**src/rtl/pipeline_hazard_ctrl.sv**
```systemverilog
// Pipeline sequencer for the 5-stage core: decides advance/hold/squash per stage, owns memory watchdog and stall counter.
// Controls are combinational from state+inputs; state, watchdog, drain and stall counters are registered.
module pipeline_hazard_ctrl #(
    parameter int MEM_TIMEOUT  = 255,
    parameter int DRAIN_CYCLES = 3,
    parameter int CNT_W        = 16
) (
    input  logic             clk,
    input  logic             rst_n,
    input  logic [2:0]       id_rs,
    input  logic             id_rs_used,
    input  logic [2:0]       id_rt,
    input  logic             id_rt_used,
    input  logic             id_halt,
    input  logic [2:0]       ex_dest,
    input  logic             ex_dest_valid,
    input  logic             ex_is_load,
    input  logic             ex_branch_taken,
    input  logic             mem_req,
    input  logic             mem_ready,
    output logic             pc_we,
    output logic             if_id_we,
    output logic             if_id_flush,
    output logic             id_ex_we,
    output logic             id_ex_flush,
    output logic             ex_mem_we,
    output logic             mem_wb_flush,
    output logic             halted,
    output logic             mem_fault,
    output logic [CNT_W-1:0] stall_cnt
);
    localparam int WAIT_W = $clog2(MEM_TIMEOUT + 2);
    localparam int DRN_W  = (DRAIN_CYCLES > 1) ? $clog2(DRAIN_CYCLES) : 1;
    localparam logic [WAIT_W-1:0] TMO      = WAIT_W'(MEM_TIMEOUT);
    localparam logic [DRN_W-1:0]  DRN_INIT = DRN_W'(DRAIN_CYCLES - 1);

    typedef enum logic [1:0] {RUN, MEMWAIT, DRAIN, HALTED} state_t;

    state_t             state, state_nxt;
    logic [WAIT_W-1:0]  wait_cnt, wait_nxt;
    logic [DRN_W-1:0]   drain_cnt, drain_nxt;
    logic               fault_set;
    logic               mem_hold, lduse, hold;

    assign mem_hold = mem_req & ~mem_ready;
    assign lduse    = ex_is_load & ex_dest_valid &
                      ((id_rs_used & (id_rs == ex_dest)) | (id_rt_used & (id_rt == ex_dest)));
    // Once waiting, only mem_ready releases the freeze.
    assign hold     = (state == MEMWAIT) ? ~mem_ready : mem_hold;
    assign halted   = (state == HALTED);

    always_ff @(posedge clk) begin
        if (!rst_n) begin
            state     <= RUN;
            wait_cnt  <= '0;
            drain_cnt <= '0;
            stall_cnt <= '0;
            mem_fault <= 1'b0;
        end else begin
            state     <= state_nxt;
            wait_cnt  <= wait_nxt;
            drain_cnt <= drain_nxt;
            if (fault_set)
                mem_fault <= 1'b1;
            if (!pc_we && state != HALTED && stall_cnt != '1)
                stall_cnt <= stall_cnt + 1'b1;
        end
    end

    always_comb begin
        state_nxt = state;
        wait_nxt  = wait_cnt;
        drain_nxt = drain_cnt;
        fault_set = 1'b0;
        case (state)
            RUN, MEMWAIT, DRAIN: begin
                if (hold) begin
                    if (state == RUN) begin
                        state_nxt = MEMWAIT;
                        wait_nxt  = WAIT_W'(1);
                    end else if (wait_cnt == TMO) begin
                        fault_set = 1'b1;
                        state_nxt = HALTED;
                    end else begin
                        wait_nxt = wait_cnt + 1'b1;
                    end
                end else begin
                    wait_nxt = '0;
                    if (state == DRAIN) begin
                        if (drain_cnt == '0)
                            state_nxt = HALTED;
                        else
                            drain_nxt = drain_cnt - 1'b1;
                    end else if (!ex_branch_taken && !lduse && id_halt) begin
                        state_nxt = DRAIN;
                        drain_nxt = DRN_INIT;
                    end else begin
                        state_nxt = RUN;
                    end
                end
            end
            default: state_nxt = state;
        endcase
    end

    always_comb begin
        pc_we        = 1'b1;
        if_id_we     = 1'b1;
        if_id_flush  = 1'b0;
        id_ex_we     = 1'b1;
        id_ex_flush  = 1'b0;
        ex_mem_we    = 1'b1;
        mem_wb_flush = 1'b0;
        if (!rst_n) begin
            pc_we        = 1'b0;
            if_id_we     = 1'b0;
            id_ex_we     = 1'b0;
            ex_mem_we    = 1'b0;
            if_id_flush  = 1'b1;
            id_ex_flush  = 1'b1;
            mem_wb_flush = 1'b1;
        end else if (state == HALTED) begin
            pc_we     = 1'b0;
            if_id_we  = 1'b0;
            id_ex_we  = 1'b0;
            ex_mem_we = 1'b0;
        end else if (hold) begin
            pc_we        = 1'b0;
            if_id_we     = 1'b0;
            id_ex_we     = 1'b0;
            ex_mem_we    = 1'b0;
            mem_wb_flush = 1'b1;
        end else if (state == DRAIN) begin
            pc_we       = 1'b0;
            if_id_we    = 1'b0;
            id_ex_flush = 1'b1;
        end else if (ex_branch_taken) begin
            if_id_flush = 1'b1;
            id_ex_flush = 1'b1;
        end else if (lduse || id_halt) begin
            pc_we       = 1'b0;
            if_id_we    = 1'b0;
            id_ex_flush = 1'b1;
        end
    end
endmodule
```
**config.mk**
```make
export PLATFORM = ihp-sg13g2
export DESIGN_NAME = pipeline_hazard_ctrl
export DESIGN_NICKNAME = d
export VERILOG_FILES = /design/src/rtl/pipeline_hazard_ctrl.sv
export SDC_FILE = /design/constraint.sdc
export NUM_CORES = 1
export LEC_CHECK = 0
export ABC_AREA = 1
export BUFFER_PORTS_ARGS = -buffer_cell sg13g2_buf_2
export CORE_MARGIN = 30
export CORE_UTILIZATION = 59
export DETAILED_ROUTE_END_ITERATION = 12
export GPL_ROUTABILITY_DRIVEN = 0
export HOLD_SLACK_MARGIN = 0.1
export PLACE_DENSITY_LB_ADDON = 0.08
export SETUP_SLACK_MARGIN = 0.02
export SYNTH_ARGS = -nofsm -noshare
export SYNTH_HDL_FRONTEND = slang
export SYNTH_SLANG_ARGS = --single-unit
```
**constraint.sdc**
```tcl
create_clock -name clk -period 3 [get_ports clk]
set_clock_uncertainty 0.15 [all_clocks]
set_input_delay 0.15 -clock clk [delete_from_list [all_inputs] [get_ports clk]]
set_output_delay 0.15 -clock clk [all_outputs]
set_load 0.1 [all_outputs]
```
==> metrics.yaml, run 1 <==
rsz0062_at_grt: "no"
period_minus_slack_ps: 2340
initial_core_util_pct: 61.9
holdCritPathClass: "reg2reg"
port_buffers: 43
core-area_um2: 5380
dr.first_iter.drc_count: 71
wirelength_mm: 6.74
overflow: 0
ys_seq_elements: 30
die_y_um: 135
ir_drop_mv: 4.90
grt_pass1_wl_mm: 10.5
syn-instance-count: 243
hold_viol_final: 0
cts_max_path_buffers: 2
grt_max_degree: 9
seq_area_frac_synth_pct: 44.1
syn_area_um2: 3330
slowest_stage: "nand3_1"
area_growth_pct: 23.1
cp-end-kind: "flop"
min_period_over_period_pct: 78.1
grtUsageTotal_pct: 5.17
critical_path_buf_inv_count: 1
fmax_mhz: 427
routed-via-count: 1723
grt_pass1_vias: 1720
cellPowerDensity_nw_per_um2: 318
reg2reg_depth: 11
vias_per_cell: 5.24
rr_startpoint: "stall_cnt[0]$_SDFFE_PN0P_"
report.final.setup_viol: 0
gr-usage-metal2_pct: 13.4
synthFlopType: "dfrbpq_1"
setup_tns_ps: 0
yosys_warnings: 1
die_w_um: 135
ant_nets: 0
power.leakage_uw: 0.0994
nNetsFinal: 348
hp-start: "wait_cnt[3]$_SDFFE_PN0P_"
clk_pin_slew_ps: 40
setup_slack_ps: 658
crit_path_max_fanout: 8
cts.sinks: 30
htreeDepth: 3
startpoint_type: "flop"
die_area_um2: 18300
globalRoutemetal3Util_pct: 7.86
cts.root.buffer_cell: "buf_4"
reg2reg_slack_ps: 660
max_stage_delay_ps: 290
critPathTopFamily: "simple AND/OR/NAND/NOR gates"
tightest_slew_ps: 297
cp-startpoint: "stall_cnt[0]$_SDFFE_PN0P_"
ios: 44
crit_required_ps: 2940
cts_buffers: 9
syn_area_per_cell_um2: 13.7
cts_tree: "built"
maxCapViolCount: 0
clk_latency_ps: 210
post_cts_resized: 0
wl_per_cell_um: 20.5
ctsHoldBuffers: 1
drive_gt1_share_pct: 18.2
antenna_found_initial: 0
dp_worst_setup_slack_ps: 743
insertedDiodeCount: 0
crit_type: "reg2reg"
drc_errors: 0
cp.arrival_ps: 2280
crit_chain: "nand2_2 > nor3_2 > nand4_1 > nor3_2 > nand4_1 > nor3_2 > nand3_1 > buf_1 > nand3_1 > nand2_1 > nor2_1"
grt_use_metal4_pct: 0
tap_cells: 0
post-cts-setup-buffers: 0
slew_headroom_pct: 88.2
path_common_cell: "nor3_2"
fp-row-count: 19
reg2reg_to: "stall_cnt[5]$_SDFFE_PN0P_"
hold_end: "wait_cnt[3]$_SDFFE_PN0P_"
drv_fanout: 0
holdPathStages: 2
synth_cell_type_count: 26
dr.pass1.iters: 4
run_status: "complete, no violations"
post-dp-hpwl_mm: 5.38
top_usage_layer: "Metal2"
slew_viol_final: 0
kinds of logic after synthesis:
logic type | Yosys count | synth area share, %
flip-flops | 30 | 44.1
AO/OA/AOI/OAI | 43 | 12.1
other | 1 | 0.218
buffers and inverters | 35 | 6.54
AND/OR/NAND/NOR | 117 | 29.6
XOR/XNOR | 17 | 7.41
metal layers:
layer	up-vias	wire length [um]
Metal5	-	0
Metal3	26	2880
Metal1	960	-
Metal2	737	3770
Metal4	0	92
layout by cell type (no fill, tap or decap):
| cell type | instances |
|---|---|
| buf_1 | 10 |
| dlygate4sd3_1 | 1 |
| nor2_1 | 27 |
| dfrbpq_1 | 30 |
| xor2_1 | 1 |
| inv_2 | 1 |
| o21ai_1 | 14 |
| nor2b_1 | 3 |
| nand2_1 | 34 |
| buf_4 | 9 |
| nor3_2 | 4 |
| nand3b_1 | 1 |
| nand3_1 | 30 |
| xnor2_1 | 16 |
| a21o_1 | 1 |
| a21oi_1 | 26 |
| a221oi_1 | 1 |
| buf_2 | 43 |
| inv_1 | 28 |
| and2_1 | 2 |
| nand2b_1 | 4 |
| a21oi_2 | 1 |
| nand2_2 | 2 |
| or2_1 | 1 |
| tiehi | 30 |
| nor3_1 | 6 |
| nand4_1 | 3 |
cells in the mapped netlist (2+ instances only):
| cell type | n | share of area [%] |
|---|---|---|
| nand2_1 | 34 | 7.4 |
| dfrbpq_1 | 30 | 44 |
| nand3_1 | 30 | 8.2 |
| nor2_1 | 27 | 5.9 |
| a21oi_1 | 26 | 7.1 |
| inv_1 | 26 | 4.2 |
| xnor2_1 | 16 | 7.0 |
| o21ai_1 | 14 | 3.8 |
| nor3_1 | 7 | 1.9 |
| buf_1 | 5 | 1.1 |
| nand2b_1 | 4 | 1.1 |
| nand4_1 | 3 | 0.98 |
| nor2b_1 | 3 | 0.82 |
| nor3_2 | 3 | 1.5 |
| and2_1 | 2 | 0.54 |
| buf_2 | 2 | 0.54 |
| nand2_2 | 2 | 0.65 |
area by class of cell:
cell class,instances,area [um^2]
Fill cell,253,1280
Sequential cell,30,1470
Timing Repair Buffer,54,479
Tie cell,30,218
Clock buffer,9,131
Inverter,27,149
Clock inverter,2,10.9
Multi-Input combinational cell,177,1640
tightest hold or removal path, stage by stage, from the launching register on:
cell	delay, ps
dfrbpq_1	170
a21oi_1	40
nor3_1	30
metrics by stage:
stage | util [%] | hold WS, ps | power [uW] | area [um^2] | std cells
after global placement | 73.3 | 121 | 1090 | 3940 | 317
after floorplan | - | 109 | 1000 | 3550 | 272
after global routing | 76.2 | 148 | 1370 | 4100 | 329
after detailed placement | 73.3 | 124 | 1100 | 3940 | 317
after CTS | 76.2 | 121 | 1310 | 4100 | 329
final | 76.2 | 130 | 1300 | 4100 | 329
sequential cells by signal, summed over array words and instances (netlist names):
register	count
stall_cnt	16
drain_cnt	2
mem_fault	1
state	2
wait_cnt	9
worst max-delay path by stage:
| stage | end | slack, ps | cells past startpoint |
|---|---|---|---|
| after floorplan | pc_we | 500 | 5 |
| after detailed placement | stall_cnt[7]$_SDFFE_PN0P_ | 740 | 11 |
| after global routing | stall_cnt[5]$_SDFFE_PN0P_ | 550 | 11 |
| final | stall_cnt[5]$_SDFFE_PN0P_ | 660 | 11 |
| after global placement | stall_cnt[7]$_SDFFE_PN0P_ | 910 | 11 |
| after CTS | stall_cnt[5]$_SDFFE_PN0P_ | 710 | 11 |
power breakdown:
part	internal (uW)	switching (uW)
registers	617	38.4
clock network	111	96.0
logic	109	332
No activity file was read; power rests on OpenSTA's default activity.
==> run 2, diff against run 1 <==
- CORE_UTILIZATION: 59 -> 50
- clock period: 3 -> 2 ns (I/O delays scaled with it)
==> run 2 against run 1 <==
Compared with the run above:
- sequential power is 51% higher
- worst hold slack better by 5.1 ps
- count of clock-buffer cells in the layout is 5 higher
- total power is 55% higher
- via count is 2.2% higher
- sequential share of layout area is 1.5 points lower
- critical path type unchanged
==> metrics.yaml, run 2 (synthesis results as in run 1) <==
slew_viol_final: 0
htreeDepth: 3
holdCritPathClass: "reg2reg"
startpoint_type: "flop"
tap_cells: 0
wirelength_mm: 6.83
overflow: 0
cts.root.buffer_cell: "buf_4"
cts_max_path_buffers: 2
area_growth_pct: 29.1
largest_register: "stall_cnt"
ant_nets: 0
tightest_slew_ps: 263
vias_per_cell: 5.00
grt_max_degree: 9
drv_fanout: 0
die_w_um: 142
wl_per_cell_um: 19.4
core-area_um2: 6440
fmax_mhz: 534
fin_area_um2: 4300
ios: 44
dpl_cell_area_um2: 3990
clk_pin_slew_ps: 40
initial_core_util_pct: 51.7
clk_latency_ps: 220
antenna_found_initial: 0
fp-row-count: 21
port_buffers: 43
critical_path_buf_inv_count: 3
grt_pass1_wl_mm: 10.5
cts_tree: "built"
wl_metal2_mm: 4.26
dr.first_iter.drc_count: 95
crit_required_ps: 1950
largest_register_ffs: 16
p_total_uw: 2010
cellPowerDensity_nw_per_um2: 468
switchingPower_uw: 709
nNetsFinal: 366
hold_viol_final: 0
die_area_um2: 20100
drc_errors: 0
power.leakage_uw: 0.153
run_status: "complete, no violations"
grtUsageTotal_pct: 4.78
dr.pass1.iters: 4
period_minus_slack_ps: 1870
path_depth: 13
p_clk_share_pct: 17.2
reg2reg_depth: 13
routed-via-count: 1761
crit_path_max_fanout: 8
path_common_cell: "nor3_2"
slowest_stage: "dfrbpq_2"
die_y_um: 142
timing.hold.ws_ps: 135
top_layer_used: "Metal4"
slew_headroom_pct: 89.5
holdPathStages: 2
power.sequential.fraction_pct: 48.9
post_cts_resized: 0
comb_power_share_pct: 33.8
cts_buffers: 9
drive_gt1_share_pct: 19.6
cp-end-kind: "flop"
crit_chain: "nand2_2 > nor3_2 > nand4_1 > buf_2 > nor3_2 > nand4_1 > nor3_2 > buf_1 > nand3_1 > buf_1 > nand3_1 > nand2_1 > nor2_1"
cp.arrival_ps: 1820
maxCapViolCount: 0
internal_power_uw: 1310
insertedDiodeCount: 0
crit_type: "reg2reg"
layout_common_cells: "buf_2, nand2_1, nand3_1, tiehi, buf_1"
critPathTopFamily: "simple AND/OR/NAND/NOR gates"
post-dp-hpwl_mm: 5.34
report.final.setup_viol: 0
setup_slack_ps: 128
reg_top3: "stall_cnt: 16 flops, wait_cnt: 9 flops"
wl_metal4_um: 120
ir_drop_mv: 2.77
utilization_pct: 66.8
swShare_pct: 35.2
min_period_over_period_pct: 93.6
wl_metal3_mm: 2.45
max_stage_delay_ps: 220
final_common_cell: "buf_2"
grt_pass1_vias: 1711
dp_worst_setup_slack_ps: 81.1
cts.sinks: 30
[run 2: changes by cell type in the layout (fill, tap and decap cells not counted), moves of 2 or more]
cell,previous run,this run
dfrbpq_1,30,25
dlygate4sd3_1,1,3
buf_1,10,29
buf_2,43,45
dfrbpq_2,0,5
[run 2: per-stage QoR]
stage	TNS, ps	instances
finish	0	352
global route	-49.2	352
CTS	0	340
detailed placement	0	321
global placement	0	321
floorplan	-151	272
[run 2: what timing repair did]
item	CTS	global route
hold buffers	3	0
endpoints found under the setup margin	0	8
setup buffers	0	12
endpoints found under the hold margin	8	0
[run 2: worst min-delay path: stages (launching register included)]
cell,delay [ps]
dfrbpq_1,180
a21oi_1,40
nor3_1,30
[run 2: final cells by class]
type	count	area, um^2
tie cells	30	218
multi-input cells	177	1650
inverters	27	151
repair buffers	72	631
clock inverters	2	10.9
flip-flops and latches	30	1480
fillers	350	2140
clock buffers	14	167
[run 2: per-layer routing]
metal	vias up	track usage (%)
Metal5	-	0
Metal4	0	0
Metal3	26	6.46
Metal2	733	13.5
Metal1	1002	-
[run 2: path summary, 6_finish.rpt]
| kind | to | slack, ps | start |
|---|---|---|---|
| setup / recovery | stall_cnt[1]$_SDFFE_PN0P_ | 130 | stall_cnt[0]$_SDFFE_PN0P_ |
| hold / removal | wait_cnt[6]$_SDFFE_PN0P_ | 140 | wait_cnt[6]$_SDFFE_PN0P_ |
| setup reg to reg | stall_cnt[1]$_SDFFE_PN0P_ | 130 | stall_cnt[0]$_SDFFE_PN0P_ |
| hold reg to reg | wait_cnt[6]$_SDFFE_PN0P_ | 140 | wait_cnt[6]$_SDFFE_PN0P_ |
[run 2: power groups by stage]
| stage | registers [uW] | clock network (uW) | logic, uW |
|---|---|---|---|
| global placement | 991 | 0 | 657 |
| finish | 986 | 347 | 682 |
| floorplan | 1160 | 0 | 347 |
| global route | 994 | 392 | 736 |
| detailed placement | 995 | 0 | 662 |
| CTS | 985 | 359 | 676 |
